$ cat src/rtl/fifo_defs_pkg.sv
// Shared definitions for the parametrised FIFO:
// count-width macro, parameter legality helper, reset constants.
`ifndef FIFO_DEFS_PKG_SV
`define FIFO_DEFS_PKG_SV

`define FIFO_CW(d) ($clog2((d) + 1))

package fifo_defs;

  localparam logic RST_FLAG  = 1'b0;
  localparam logic RST_VALID = 1'b0;

  function automatic bit params_ok(
    input int depth,
    input int af,
    input int ae
  );
    return (depth >= 2) && (af >= 0) &&
           (af <= depth) && (ae >= 0) &&
           (ae < depth);
  endfunction

endpackage

`endif

$ cat src/rtl/param_fifo_ram.sv
// WIDTH x DEPTH storage: one synchronous write port,
// one registered read port, no reset.
module param_fifo_ram #(
  parameter int WIDTH = 8,
  parameter int DEPTH = 8,
  parameter int AW    = 3
) (
  input  logic             clk,
  input  logic             i_we,
  input  logic [AW-1:0]    i_waddr,
  input  logic [WIDTH-1:0] i_wdata,
  input  logic             i_re,
  input  logic [AW-1:0]    i_raddr,
  output logic [WIDTH-1:0] o_rdata
);

  logic [WIDTH-1:0] r_mem [DEPTH];
  logic [WIDTH-1:0] r_rdata;

  always_ff @(posedge clk) begin
    if (i_we)
      r_mem[i_waddr] <= i_wdata;
    if (i_re)
      r_rdata <= r_mem[i_raddr];
  end

  assign o_rdata = r_rdata;

endmodule

$ cat src/rtl/param_fifo.sv
// Synchronous FIFO: pointers, occupancy, threshold flags,
// registered read with valid strobe, sticky error flags.
module param_fifo #(
  parameter int WIDTH    = 8,
  parameter int DEPTH    = 8,
  parameter int AF_LEVEL = 6,
  parameter int AE_LEVEL = 2
) (
  input  logic                         clk,
  input  logic                         rst,
  input  logic [WIDTH-1:0]             dataIn,
  input  logic                         enqueue,
  input  logic                         dequeue,
  input  logic                         clearErr,
  output logic [WIDTH-1:0]             dataOut,
  output logic                         dataValid,
  output logic                         full,
  output logic                         empty,
  output logic                         almostFull,
  output logic                         almostEmpty,
  output logic [`FIFO_CW(DEPTH)-1:0]   count,
  output logic                         overflow,
  output logic                         underflow
);

  import fifo_defs::*;

  localparam int CW = `FIFO_CW(DEPTH);
  localparam int AW = (DEPTH > 1) ? $clog2(DEPTH) : 1;

  if (!params_ok(DEPTH, AF_LEVEL, AE_LEVEL)) begin : g_bad_params
    $error("param_fifo: illegal DEPTH/AF_LEVEL/AE_LEVEL");
  end

  logic [AW-1:0]    r_wrPtr;
  logic [AW-1:0]    r_rdPtr;
  logic [CW-1:0]    r_count;
  logic             r_valid;
  logic             r_ovf;
  logic             r_unf;
  logic             r_rdSeen;
  logic             w_full;
  logic             w_empty;
  logic             w_wrOk;
  logic             w_rdOk;
  logic [WIDTH-1:0] w_rdData;

  function automatic logic [AW-1:0] nxt(
    input logic [AW-1:0] p
  );
    return (p == AW'(DEPTH - 1)) ? '0 : p + 1'b1;
  endfunction

  assign w_full  = (r_count == CW'(DEPTH));
  assign w_empty = (r_count == '0);
  assign w_wrOk  = enqueue & (~w_full | dequeue);
  assign w_rdOk  = dequeue & ~w_empty;

  param_fifo_ram #(
    .WIDTH (WIDTH),
    .DEPTH (DEPTH),
    .AW    (AW)
  ) u_ram (
    .clk     (clk),
    .i_we    (w_wrOk & ~rst),
    .i_waddr (r_wrPtr),
    .i_wdata (dataIn),
    .i_re    (w_rdOk & ~rst),
    .i_raddr (r_rdPtr),
    .o_rdata (w_rdData)
  );

  always_ff @(posedge clk) begin
    if (rst) begin
      r_wrPtr  <= '0;
      r_rdPtr  <= '0;
      r_count  <= '0;
      r_valid  <= RST_VALID;
      r_ovf    <= RST_FLAG;
      r_unf    <= RST_FLAG;
      r_rdSeen <= RST_FLAG;
    end else begin
      if (w_wrOk)
        r_wrPtr <= nxt(r_wrPtr);
      if (w_rdOk) begin
        r_rdPtr  <= nxt(r_rdPtr);
        r_rdSeen <= 1'b1;
      end
      r_count <= r_count + CW'(w_wrOk) - CW'(w_rdOk);
      r_valid <= w_rdOk;
      // a fresh error in the clearing cycle keeps the flag set
      r_ovf <= (r_ovf & ~clearErr) | (enqueue & ~w_wrOk);
      r_unf <= (r_unf & ~clearErr) | (dequeue & ~w_rdOk);
    end
  end

  // RAM read register has no reset; mask it until the first read
  assign dataOut     = r_rdSeen ? w_rdData : '0;
  assign dataValid   = r_valid;
  assign full        = w_full;
  assign empty       = w_empty;
  assign almostFull  = (r_count >= CW'(AF_LEVEL));
  assign almostEmpty = (r_count <= CW'(AE_LEVEL));
  assign count       = r_count;
  assign overflow    = r_ovf;
  assign underflow   = r_unf;

endmodule

$ cat config.mk
export PLATFORM = ihp-sg13g2
export DESIGN_NAME = param_fifo
export DESIGN_NICKNAME = d
export VERILOG_FILES = /design/src/rtl/fifo_defs_pkg.sv /design/src/rtl/param_fifo_ram.sv /design/src/rtl/param_fifo.sv
export SDC_FILE = /design/constraint.sdc
export NUM_CORES = 1
export LEC_CHECK = 0
export BUFFER_PORTS_ARGS = -buffer_cell sg13g2_buf_2
export CORE_ASPECT_RATIO = 2
export CORE_MARGIN = 30
export CORE_UTILIZATION = 40
export DETAILED_ROUTE_END_ITERATION = 7
export PLACE_DENSITY = 0.61
export SYNTH_ARGS = -nofsm -noshare
export SYNTH_HDL_FRONTEND = slang
export SYNTH_SLANG_ARGS = --single-unit
$ cat constraint.sdc
create_clock -name clk -period 1.09 [get_ports clk]
set_input_delay 0.109 -clock clk [delete_from_list [all_inputs] [get_ports clk]]
set_output_delay 0.109 -clock clk [all_outputs]
set_load 0.01 [all_outputs]
==> impl_results.md, run 1 <==
* Antenna violations before repair at 0
* HP Start: clearErr
* DR vias at 2,716
* Startpoint types: flop
* Clock sink count at 86
* I/O pins at 32
* Synth area leaders: dfrbpq_1, mux2_1, mux4_1, and2_1, nor2_1
* Syn. warnings at 1
* Critical Path Fanout Max at 8
* Final net count at 485
* Cell area power density at 963 nW/um^2
* Worst min path class: input pin to flop
* Tapcells at 0
* Final Hold Viols at 0
* Tcrit/Tclk final at 97.5%
* Count of pins over their slew limit at 0
* DIE AREA at 40,000 um^2
* Total CTS buffers at 17
* Vias in the first global route at 2,911
* Max cap viols at 0
* Fraction of layout cells with a size suffix above 1 at 16.7%
* VDD IR max at 4920 uV
* Leakage at 632 nW
* Routed Wire Length at 13,200 um
* RSZ-0062 raised after global routing: yes
* R2R Path End: u_ram.r_mem[1][2]$_DFFE_PP_
* Gr ovfl total at 0
* Slew @ Worst Pin at 0.201 ns
* Iter 0 DRT Violations at 149
* Synthesis-stage register bit count at 86
* Worst rel slew slack at 92.0%
* Critical path required time at 1.26 ns
* Total core area at 18,700 um^2
* Setup Skew at 0.00850 ns
* Wire per inst at 27.4 um
* Sequential-to-total area share from yosys stat at 55.6%
* Ant diodes at 0
* I/O Buffers at 31
* Final ANT Viol Nets at 0
* 1st-pass router iterations at 4
* Failing checks: max-fanout violations
* Synth cell types at 31
* Clock root cell: buf_8
* Setup WS pre-CTS at 0.00786 ns
* Hold depth at 4
* First-pass GRT wire length at 20,400 um
* CTS H-tree depth at 4
* CP endpoint kind: flop
* Clk Latency, worst-skew pair at 0.30 ns
* Die H at 255 um
* Detailed-route DRC error count at 0
* R2R cell count at 6
* Final core occ at 51.7%
* Crit path DAT at 1.24 ns
* Worst-path clk slew at 0.03 ns
* FMAX at 941 MHz
* Mapped cell area at 7570 um^2
* Starting density of the core at 40.5%
* Top-area cell type share of the netlist area at 55.6%
* Worst Hold End: underflow$_SDFF_PP0_
* WS Path Type: flop to flop
* Pin count of the biggest net entering global routing at 17
* GPL Wtd Cong at 0.493
* Filler cell count at 1,027
* CTS tree: done
* Commonest non-fill, non-tap cell in the layout: mux2_1
* Reg2reg start: count[2]$_SDFF_PP0_
* Status: finished, violations left
* Synth area leader: dfrbpq_1
* DP Wirelength at 10,100 um
* Max-fanout violation count at 1
* Number of core rows at 51
* Min cycle time layout at 1.06 ns
* Drt via density at 5.66
* GRT Overall Usage at 4.80%
* Final setup fails at 0
* Most frequent cells in the layout: mux2_1, tiehi, dfrbpq_1, buf_2, buf_1
* Syn avg cell area at 24.1 um^2
* Area Overhead vs Synth at 27.6%
* CTS max path bufs at 2
* Die Width at 157 um
* Final worst slack at 0.0274 ns
* Flop-to-flop setup slack at 0.03 ns
* Post-synthesis instance total at 314
* Hold WS at 0.0494 ns
## critical path: stages, from the launching register on
cell and delay (ns):
dfrbpq_1 0.18, nand2b_2 0.12, nor4_2 0.22, buf_1 0.13
nor4_2 0.05, buf_8 0.10, mux2_1 0.14
## cell usage after synthesis
library cell / number
nor4_2: 2
or3_1: 1
o21ai_1: 7
buf_2: 8
nand2b_1: 5
nor3_1: 7
a22oi_1: 3
nand2b_2: 1
nor2_2: 1
nor2_1: 11
dfrbpq_1: 86
mux2_1: 106
buf_4: 4
nand4_1: 4
tiehi: 1
buf_8: 3
inv_1: 9
or2_1: 1
a21oi_1: 7
nor2b_1: 4
and4_1: 1
a221oi_1: 1
nand3_1: 5
buf_1: 6
nand2_1: 4
mux4_1: 8
nand3b_1: 1
and2_1: 9
or4_1: 4
and3_1: 1
xor2_1: 3
## what timing repair did
item                                    in CTS  in global routing
pin swaps                                    1                  6
cloned                                       0                  0
resized for setup                            6                 10
setup buffers                                1                  5
endpoints found under the setup margin       4                 61
hold buffers                                 0                  0
## how the worst max path moves through the flow
stage,from,end,cells after the start
detailed placement,count[0]$_SDFF_PP0_,count[2]$_SDFF_PP0_,5
CTS,count[0]$_SDFF_PP0_,empty,4
finish,count[2]$_SDFF_PP0_,u_ram.r_mem[1][2]$_DFFE_PP_,6
global placement,count[0]$_SDFF_PP0_,u_ram.o_rdata[1]$_DFFE_PP_,5
global route,count[2]$_SDFF_PP0_,u_ram.r_mem[1][2]$_DFFE_PP_,6
floorplan,count[1]$_SDFF_PP0_,u_ram.r_mem[1][0]$_DFFE_PP_,4
## area by class of cell
| type | instances | area, um^2 | share of cell area, % |
|---|---|---|---|
| Clock buffer | 17 | 749 | 7.75 |
| Clock inverter | 10 | 54.4 | 0.563 |
| Inverter | 9 | 54.4 | 0.563 |
| Multi-Input combinational cell | 197 | 3070 | 31.8 |
| Sequential cell | 86 | 4220 | 43.6 |
| Tie cell | 86 | 624 | 6.46 |
| Timing Repair Buffer | 75 | 896 | 9.27 |
## per-stage QoR
step           instances  cell area [um^2]  setup TNS (ns)  power [W]
2_1_floorplan        399              8190               0    0.00579
3_3_place_gp         447              8750               0    0.00609
3_5_place_dp         447              8750               0    0.00611
4_1_cts              475              9590               0    0.00937
5_1_grt              480              9670          -0.117    0.00964
6_report             480              9670               0    0.00931
## kinds of logic after synthesis
group                     after synthesis  share of synthesized area (%)
and+or+nand+nor                        62                           8.10
other                                   1                         0.0958
AOI/OAI and AO/OA                      18                           2.30
xor gates and xnor gates                3                          0.575
buffers and inverters                  30                           3.88
DFF                                    86                           55.6
muxes                                 114                           29.4
## routing by layer
metal   wire [um]  vias up  global-route usage [%]
Metal1          -     1453                       -
Metal2       7430     1207                    12.9
Metal3       5080       56                    6.74
Metal4        645        0                   0.123
Metal5          0        -                       0
## power by group
group          internal, W  total, W  switching [W]
combinational     0.000632  0.000983       0.000351
clock              0.00222   0.00322       0.000994
sequential         0.00494   0.00511       0.000174
## flip-flops by register name, summed over array words and instances (netlist names)
signal,cells
overflow,1
underflow,1
dataValid,1
u_ram.r_mem,64
r_wrPtr,3
r_rdSeen,1
u_ram.o_rdata,8
count,4
r_rdPtr,3
(Power assumes the default switching activity.)
==> run 2, diff against run 1 <==
- CORE_UTILIZATION: 40 -> 25
- PLACE_DENSITY: 0.61 -> 0.42
==> run 2 against run 1 <==
- the flow still finishes with violations (max-fanout violations)
- final area increased by 0.21%
- power increased by 0.35%
- count of clock-buffer cells in the layout unchanged
- sequential share of layout area decreased by 0.090 points
- sequential cell count unchanged
- non-clock buffer count increased by 3
- global-route usage decreased by 1.4 points
- clock skew increased by 0.0014 ns
- critical path type unchanged
- largest cell class unchanged
- largest power group unchanged
==> impl_results.md, run 2 (same netlist as run 1, synthesis figures left out) <==
* Status: finished, violations left
* Failing checks: max-fanout violations
* Cell area power density at 964 nW/um^2
* VDD IR max at 13,300 uV
* GRT Overall Usage at 3.42%
* Vias in the first global route at 2,861
* Register area at 4220 um^2
* Detailed-route DRC error count at 0
* First-pass GRT wire length at 20,500 um
* CTS max path bufs at 2
* CP endpoint kind: flop
* WS Path Type: flop to flop
* Worst-path clk slew at 0.03 ns
* Ant diodes at 0
* Net switching power at 0.00155 W
* Pin count of the biggest net entering global routing at 17
* Max reg flops at 64
* Commonest non-fill, non-tap cell in the layout: mux2_1
* Cell Area, Placed at 8740 um^2
* Clk Latency, worst-skew pair at 0.30 ns
* Total CTS buffers at 17
* GPL Wtd Cong at 0.500
* I/O Buffers at 31
* Number of core rows at 65
* Area Overhead vs Synth at 27.9%
* Sw Ratio at 16.6%
* Final core occ at 32.2%
* Fraction of power consumed by the clock network at 34.9%
* Startpoint types: flop
* CTS tree: done
* Max cap viols at 0
* Placed Cells at 449
* FMAX at 942 MHz
* Critical Path Fanout Max at 8
* Antenna violations before repair at 0
* Total core area at 30,100 um^2
* CTS H-tree depth at 4
* Slowest stage delay, CP at 0.21 ns
* Starting density of the core at 25.2%
* I/O pins at 32
* Most frequent cells in the layout: mux2_1, tiehi, dfrbpq_1, buf_2, buf_1
* Setup Skew at 0.00988 ns
* Reg with most FFs: u_ram.r_mem
* Slew @ Worst Pin at 0.186 ns
* Clock root cell: buf_8
* Tapcells at 0
* Crit path buffers/inverters at 1
* Iter 0 DRT Violations at 110
* Critical path required time at 1.26 ns
* Max-fanout violation count at 1
* Hold-fix buffers, CTS at 0
* DP Wirelength at 9740 um
* Final net count at 488
* Worst path cell trace: nand2b_2, nor4_2, or4_1, buf_8, mux2_1
* Count of pins over their slew limit at 0
* Worst min path class: input pin to flop
* Clock sink count at 86
* Final setup fails at 0
* Area of the multi-input gates at 3070 um^2
* Crit path DAT at 1.23 ns
* Drt via density at 5.34
* Die H at 306 um
* Gr ovfl total at 0
* Reg power frac at 54.5%
* Comb pwr share at 10.6%
* Leakage at 1340 nW
* Routed Wire Length at 13,500 um
* Wire per inst at 28.0 um
* Design Power at 0.00934 W
* Die Width at 183 um
* DIE AREA at 56,000 um^2
* Setup WS pre-CTS at 0.0259 ns
* Top delay family on crit path: simple AND/OR/NAND/NOR gates
* Final worst slack at 0.0281 ns
* Fraction of layout cells with a size suffix above 1 at 17.2%
* Min cycle time layout at 1.06 ns
* Final Hold Viols at 0
* Internal at 0.00779 W
* Post-route cell area at 9690 um^2
* 1st-pass router iterations at 4
* DR vias at 2,578
* RSZ-0062 raised after global routing: yes
* Layout Cells excl Fill at 483
* Filler cell count at 1,952
* Tcrit/Tclk final at 97.4%
* CP max-delay cell: nor4_2
* Worst rel slew slack at 92.6%
* Final ANT Viol Nets at 0
[run 2: changes by cell type in the layout (fill, tap and decap cells not counted)]
cell    change
buf_16      -1
buf_8       +2
buf_2       +2
[run 2: layout make-up]
type / count / share of cell area, %
clock buffer: 17 / 7.74
clock inverter: 10 / 0.562
inverter: 9 / 0.562
multi-input combinational: 197 / 31.7
sequential: 86 / 43.5
tie: 86 / 6.44
timing repair buffer: 78 / 9.46
[run 2: timing repair]
item | CTS | global route
hold endpoints to repair | 0 | 0
setup buffers | 4 | 3
endpoints found under the setup margin | 3 | 46
gates resized for setup | 9 | 8
pin swaps | 1 | 6
[run 2: power groups by stage]
stage               logic, W  clock network (W)  registers, W
global placement    0.000962                  0       0.00514
global route         0.00110            0.00346       0.00514
detailed placement  0.000968                  0       0.00514
floorplan           0.000709                  0       0.00508
finish              0.000994            0.00326       0.00509
CTS                  0.00100            0.00334       0.00510
[run 2: worst paths after layout]
check,end,startpoint,slack (ns),cells past startpoint
max,u_ram.r_mem[7][2]$_DFFE_PP_,count[2]$_SDFF_PP0_,0.03,5
max reg2reg,u_ram.r_mem[7][2]$_DFFE_PP_,count[2]$_SDFF_PP0_,0.03,5
min,underflow$_SDFF_PP0_,clearErr,0.05,4
min reg2reg,r_rdSeen$_SDFFE_PP0P_,r_rdSeen$_SDFFE_PP0P_,0.29,2
[run 2: worst reg2reg max path, delay by kind of cell, from the launching register on]
family,cells,stage delay [ns]
flops,1,0.18
simple gates,3,0.50
buf+inv,1,0.10
mux,1,0.16
[run 2: routing by layer]
layer   wire length [um]  up-vias  global-route usage, %  part of all wire, %
Metal1                 -     1456                      -                    -
Metal2              7040     1114                   8.08                   52
Metal3              6450        8                   5.81                   48
Metal4                55        0                      0                 0.41
Metal5                 0        -                      0                    0
[run 2: per-stage QoR]
stage	TNS [ns]	hold WS, ns
2_1_floorplan	0	0.168
3_3_place_gp	0	0.282
3_5_place_dp	0	0.283
4_1_cts	0	0.0295
5_1_grt	-0.541	0.0319
6_report	0	0.0476
==> run 3, diff against run 2 <==
- PLACE_DENSITY: 0.42 -> 0.4
- clock period: 1.09 -> 1.35 ns (I/O delays scaled with it)
==> run 3 against run 2 <==
- the flow still finishes with violations (max-fanout violations)
- combinational power is 25% lower
- first-iteration DRC count is 7.3% higher
- worst setup slack better by 0.097 ns
- largest power group unchanged
- final area decreased by 2.6%
- hold slack better by 0.034 ns
- sequential share of layout area is 1.1 points higher
- count of clock-buffer cells in the layout stayed put
- global-route usage rose by 0.19 points
==> impl_results.md, run 3 (same netlist as run 1, synthesis figures left out) <==
* Max reg flops at 64
* Failing checks: max-fanout violations
* Tapcells at 0
* Worst rel slew slack at 88.0%
* VDD IR max at 12,500 uV
* Register area at 4210 um^2
* Setup Skew at 0.00372 ns
* Crit path buffers/inverters at 2
* Drt via density at 5.55
* Sw Ratio at 16.6%
* Die H at 306 um
* Reg power frac at 54.9%
* Wire per inst at 29.8 um
* Pin count of the biggest net entering global routing at 17
* Commonest non-fill, non-tap cell in the layout: mux2_1
* Max cap viols at 0
* Gr ovfl total at 0
* CP endpoint kind: flop
* Hold-fix buffers, CTS at 0
* Starting density of the core at 25.2%
* Fin Setup TNS at 0 ns
* GPL Wtd Cong at 0.502
* Total CTS buffers at 17
* Comb pwr share at 9.9%
* RSZ-0062 raised after global routing: no
* Tcrit/Tclk final at 90.7%
* Filler cell count at 1,965
* Final worst slack at 0.125 ns
* CTS tree: done
* 1st-pass router iterations at 5
* Critical path required time at 1.53 ns
* Area of the multi-input gates at 3060 um^2
* Number of core rows at 65
* Clk Latency, worst-skew pair at 0.30 ns
* Detailed-route DRC error count at 0
* Total core area at 30,100 um^2
* I/O pins at 32
* Status: finished, violations left
* FMAX at 817 MHz
* CP max-delay cell: or4_1
* Count of pins over their slew limit at 0
* Clock sink count at 86
* CTS H-tree depth at 4
* Min cycle time layout at 1.22 ns
* DIE AREA at 56,000 um^2
* Ant diodes at 0
* First-pass GRT wire length at 21,500 um
* WS Path Type: flop to flop
* Startpoint types: flop
* Worst min path class: input pin to flop
* DP Wirelength at 10,200 um
* WL Metal2 at 7590 um
* Iter 0 DRT Violations at 118
* Critical Path Fanout Max at 7
* Reg with most FFs: u_ram.r_mem
* Antenna violations before repair at 0
* Die Width at 183 um
* Routed Wire Length at 14,200 um
* Setup WS pre-CTS at -0.0748 ns
* Clock root cell: buf_8
* Crit path DAT at 1.40 ns
* Leakage at 1340 nW
* Final ANT Viol Nets at 0
* CTS max path bufs at 2
* Vias in the first global route at 2,944
* Slew @ Worst Pin at 0.302 ns
* I/O Buffers at 31
* Worst path cell trace: buf_1, or4_1, nand2_1, nor2_1, buf_2, mux2_1
* Slowest stage delay, CP at 0.21 ns
* Most frequent cells in the layout: mux2_1, dfrbpq_1, tiehi, buf_2, buf_1
* Top delay family on crit path: simple AND/OR/NAND/NOR gates
* Cell area power density at 794 nW/um^2
* Final setup fails at 0
* DR vias at 2,642
* Final core occ at 31.4%
* Metal4 wire len at 45 um
* Internal at 0.00624 W
* Area Overhead vs Synth at 24.6%
* Net switching power at 0.00124 W
* Metal3 Wirelength at 6570 um
* Max-fanout violation count at 1
* Final Hold Viols at 0
* Fraction of power consumed by the clock network at 35.1%
* PostCTS Resize Cnt at 0
* GRT Overall Usage at 3.61%
* Final net count at 481
* Fraction of layout cells with a size suffix above 1 at 14.1%
* Worst-path clk slew at 0.03 ns
run 3: path summary, 6_finish.rpt:
kind                              startpoint                         end  slack [ns]  cells after the start
hold reg to reg   u_ram.o_rdata[2]$_DFFE_PP_  u_ram.o_rdata[2]$_DFFE_PP_        0.31                      1
setup / recovery         count[0]$_SDFF_PP0_  u_ram.o_rdata[1]$_DFFE_PP_        0.13                      6
hold / removal                      clearErr        underflow$_SDFF_PP0_        0.08                      4
setup reg to reg         count[0]$_SDFF_PP0_  u_ram.o_rdata[1]$_DFFE_PP_        0.13                      6
run 3: power by group through the flow:
stage / registers, W / logic (W) / clock network (W)
floorplan: 0.00410 / 0.000572 / 0
global placement: 0.00416 / 0.000749 / 0
detailed placement: 0.00415 / 0.000750 / 0
CTS: 0.00412 / 0.000757 / 0.00269
global route: 0.00415 / 0.000824 / 0.00280
finish: 0.00411 / 0.000745 / 0.00263
run 3: metrics by stage:
stage	instances	area (um^2)	total power, W	hold slack, ns
3_5_place_dp	448	8600	0.00490	0.308
5_1_grt	476	9430	0.00778	0.0640
2_1_floorplan	399	8190	0.00467	0.194
6_report	476	9430	0.00749	0.0817
3_3_place_gp	448	8600	0.00491	0.308
4_1_cts	476	9420	0.00757	0.0611
run 3: what timing repair did:
| action | in CTS | in global routing |
|---|---|---|
| setup buffers | 1 | 1 |
| pin swaps | 0 | 1 |
| endpoints found under the setup margin | 8 | 5 |
run 3: worst register-to-register path: stages (launching register included):
cell	delay [ns]
dfrbpq_1	0.18
buf_1	0.14
or4_1	0.21
nand2_1	0.11
nor2_1	0.09
buf_2	0.18
mux2_1	0.20
run 3: layout make-up:
cell class	instances	share of cell area, %
clock buffers	17	7.94
tie cells	86	6.62
inverters	9	0.519
flip-flops and latches	86	44.7
repair buffers	71	7.25
clock inverters	10	0.577
multi-input cells	197	32.4
run 3: per-layer routing:
metal	global-route usage, %	vias to the layer above	share of wire [%]
Metal1	-	1437	-
Metal5	0	-	0
Metal2	8.67	1192	53
Metal4	0	0	0.32
Metal3	6.03	13	46
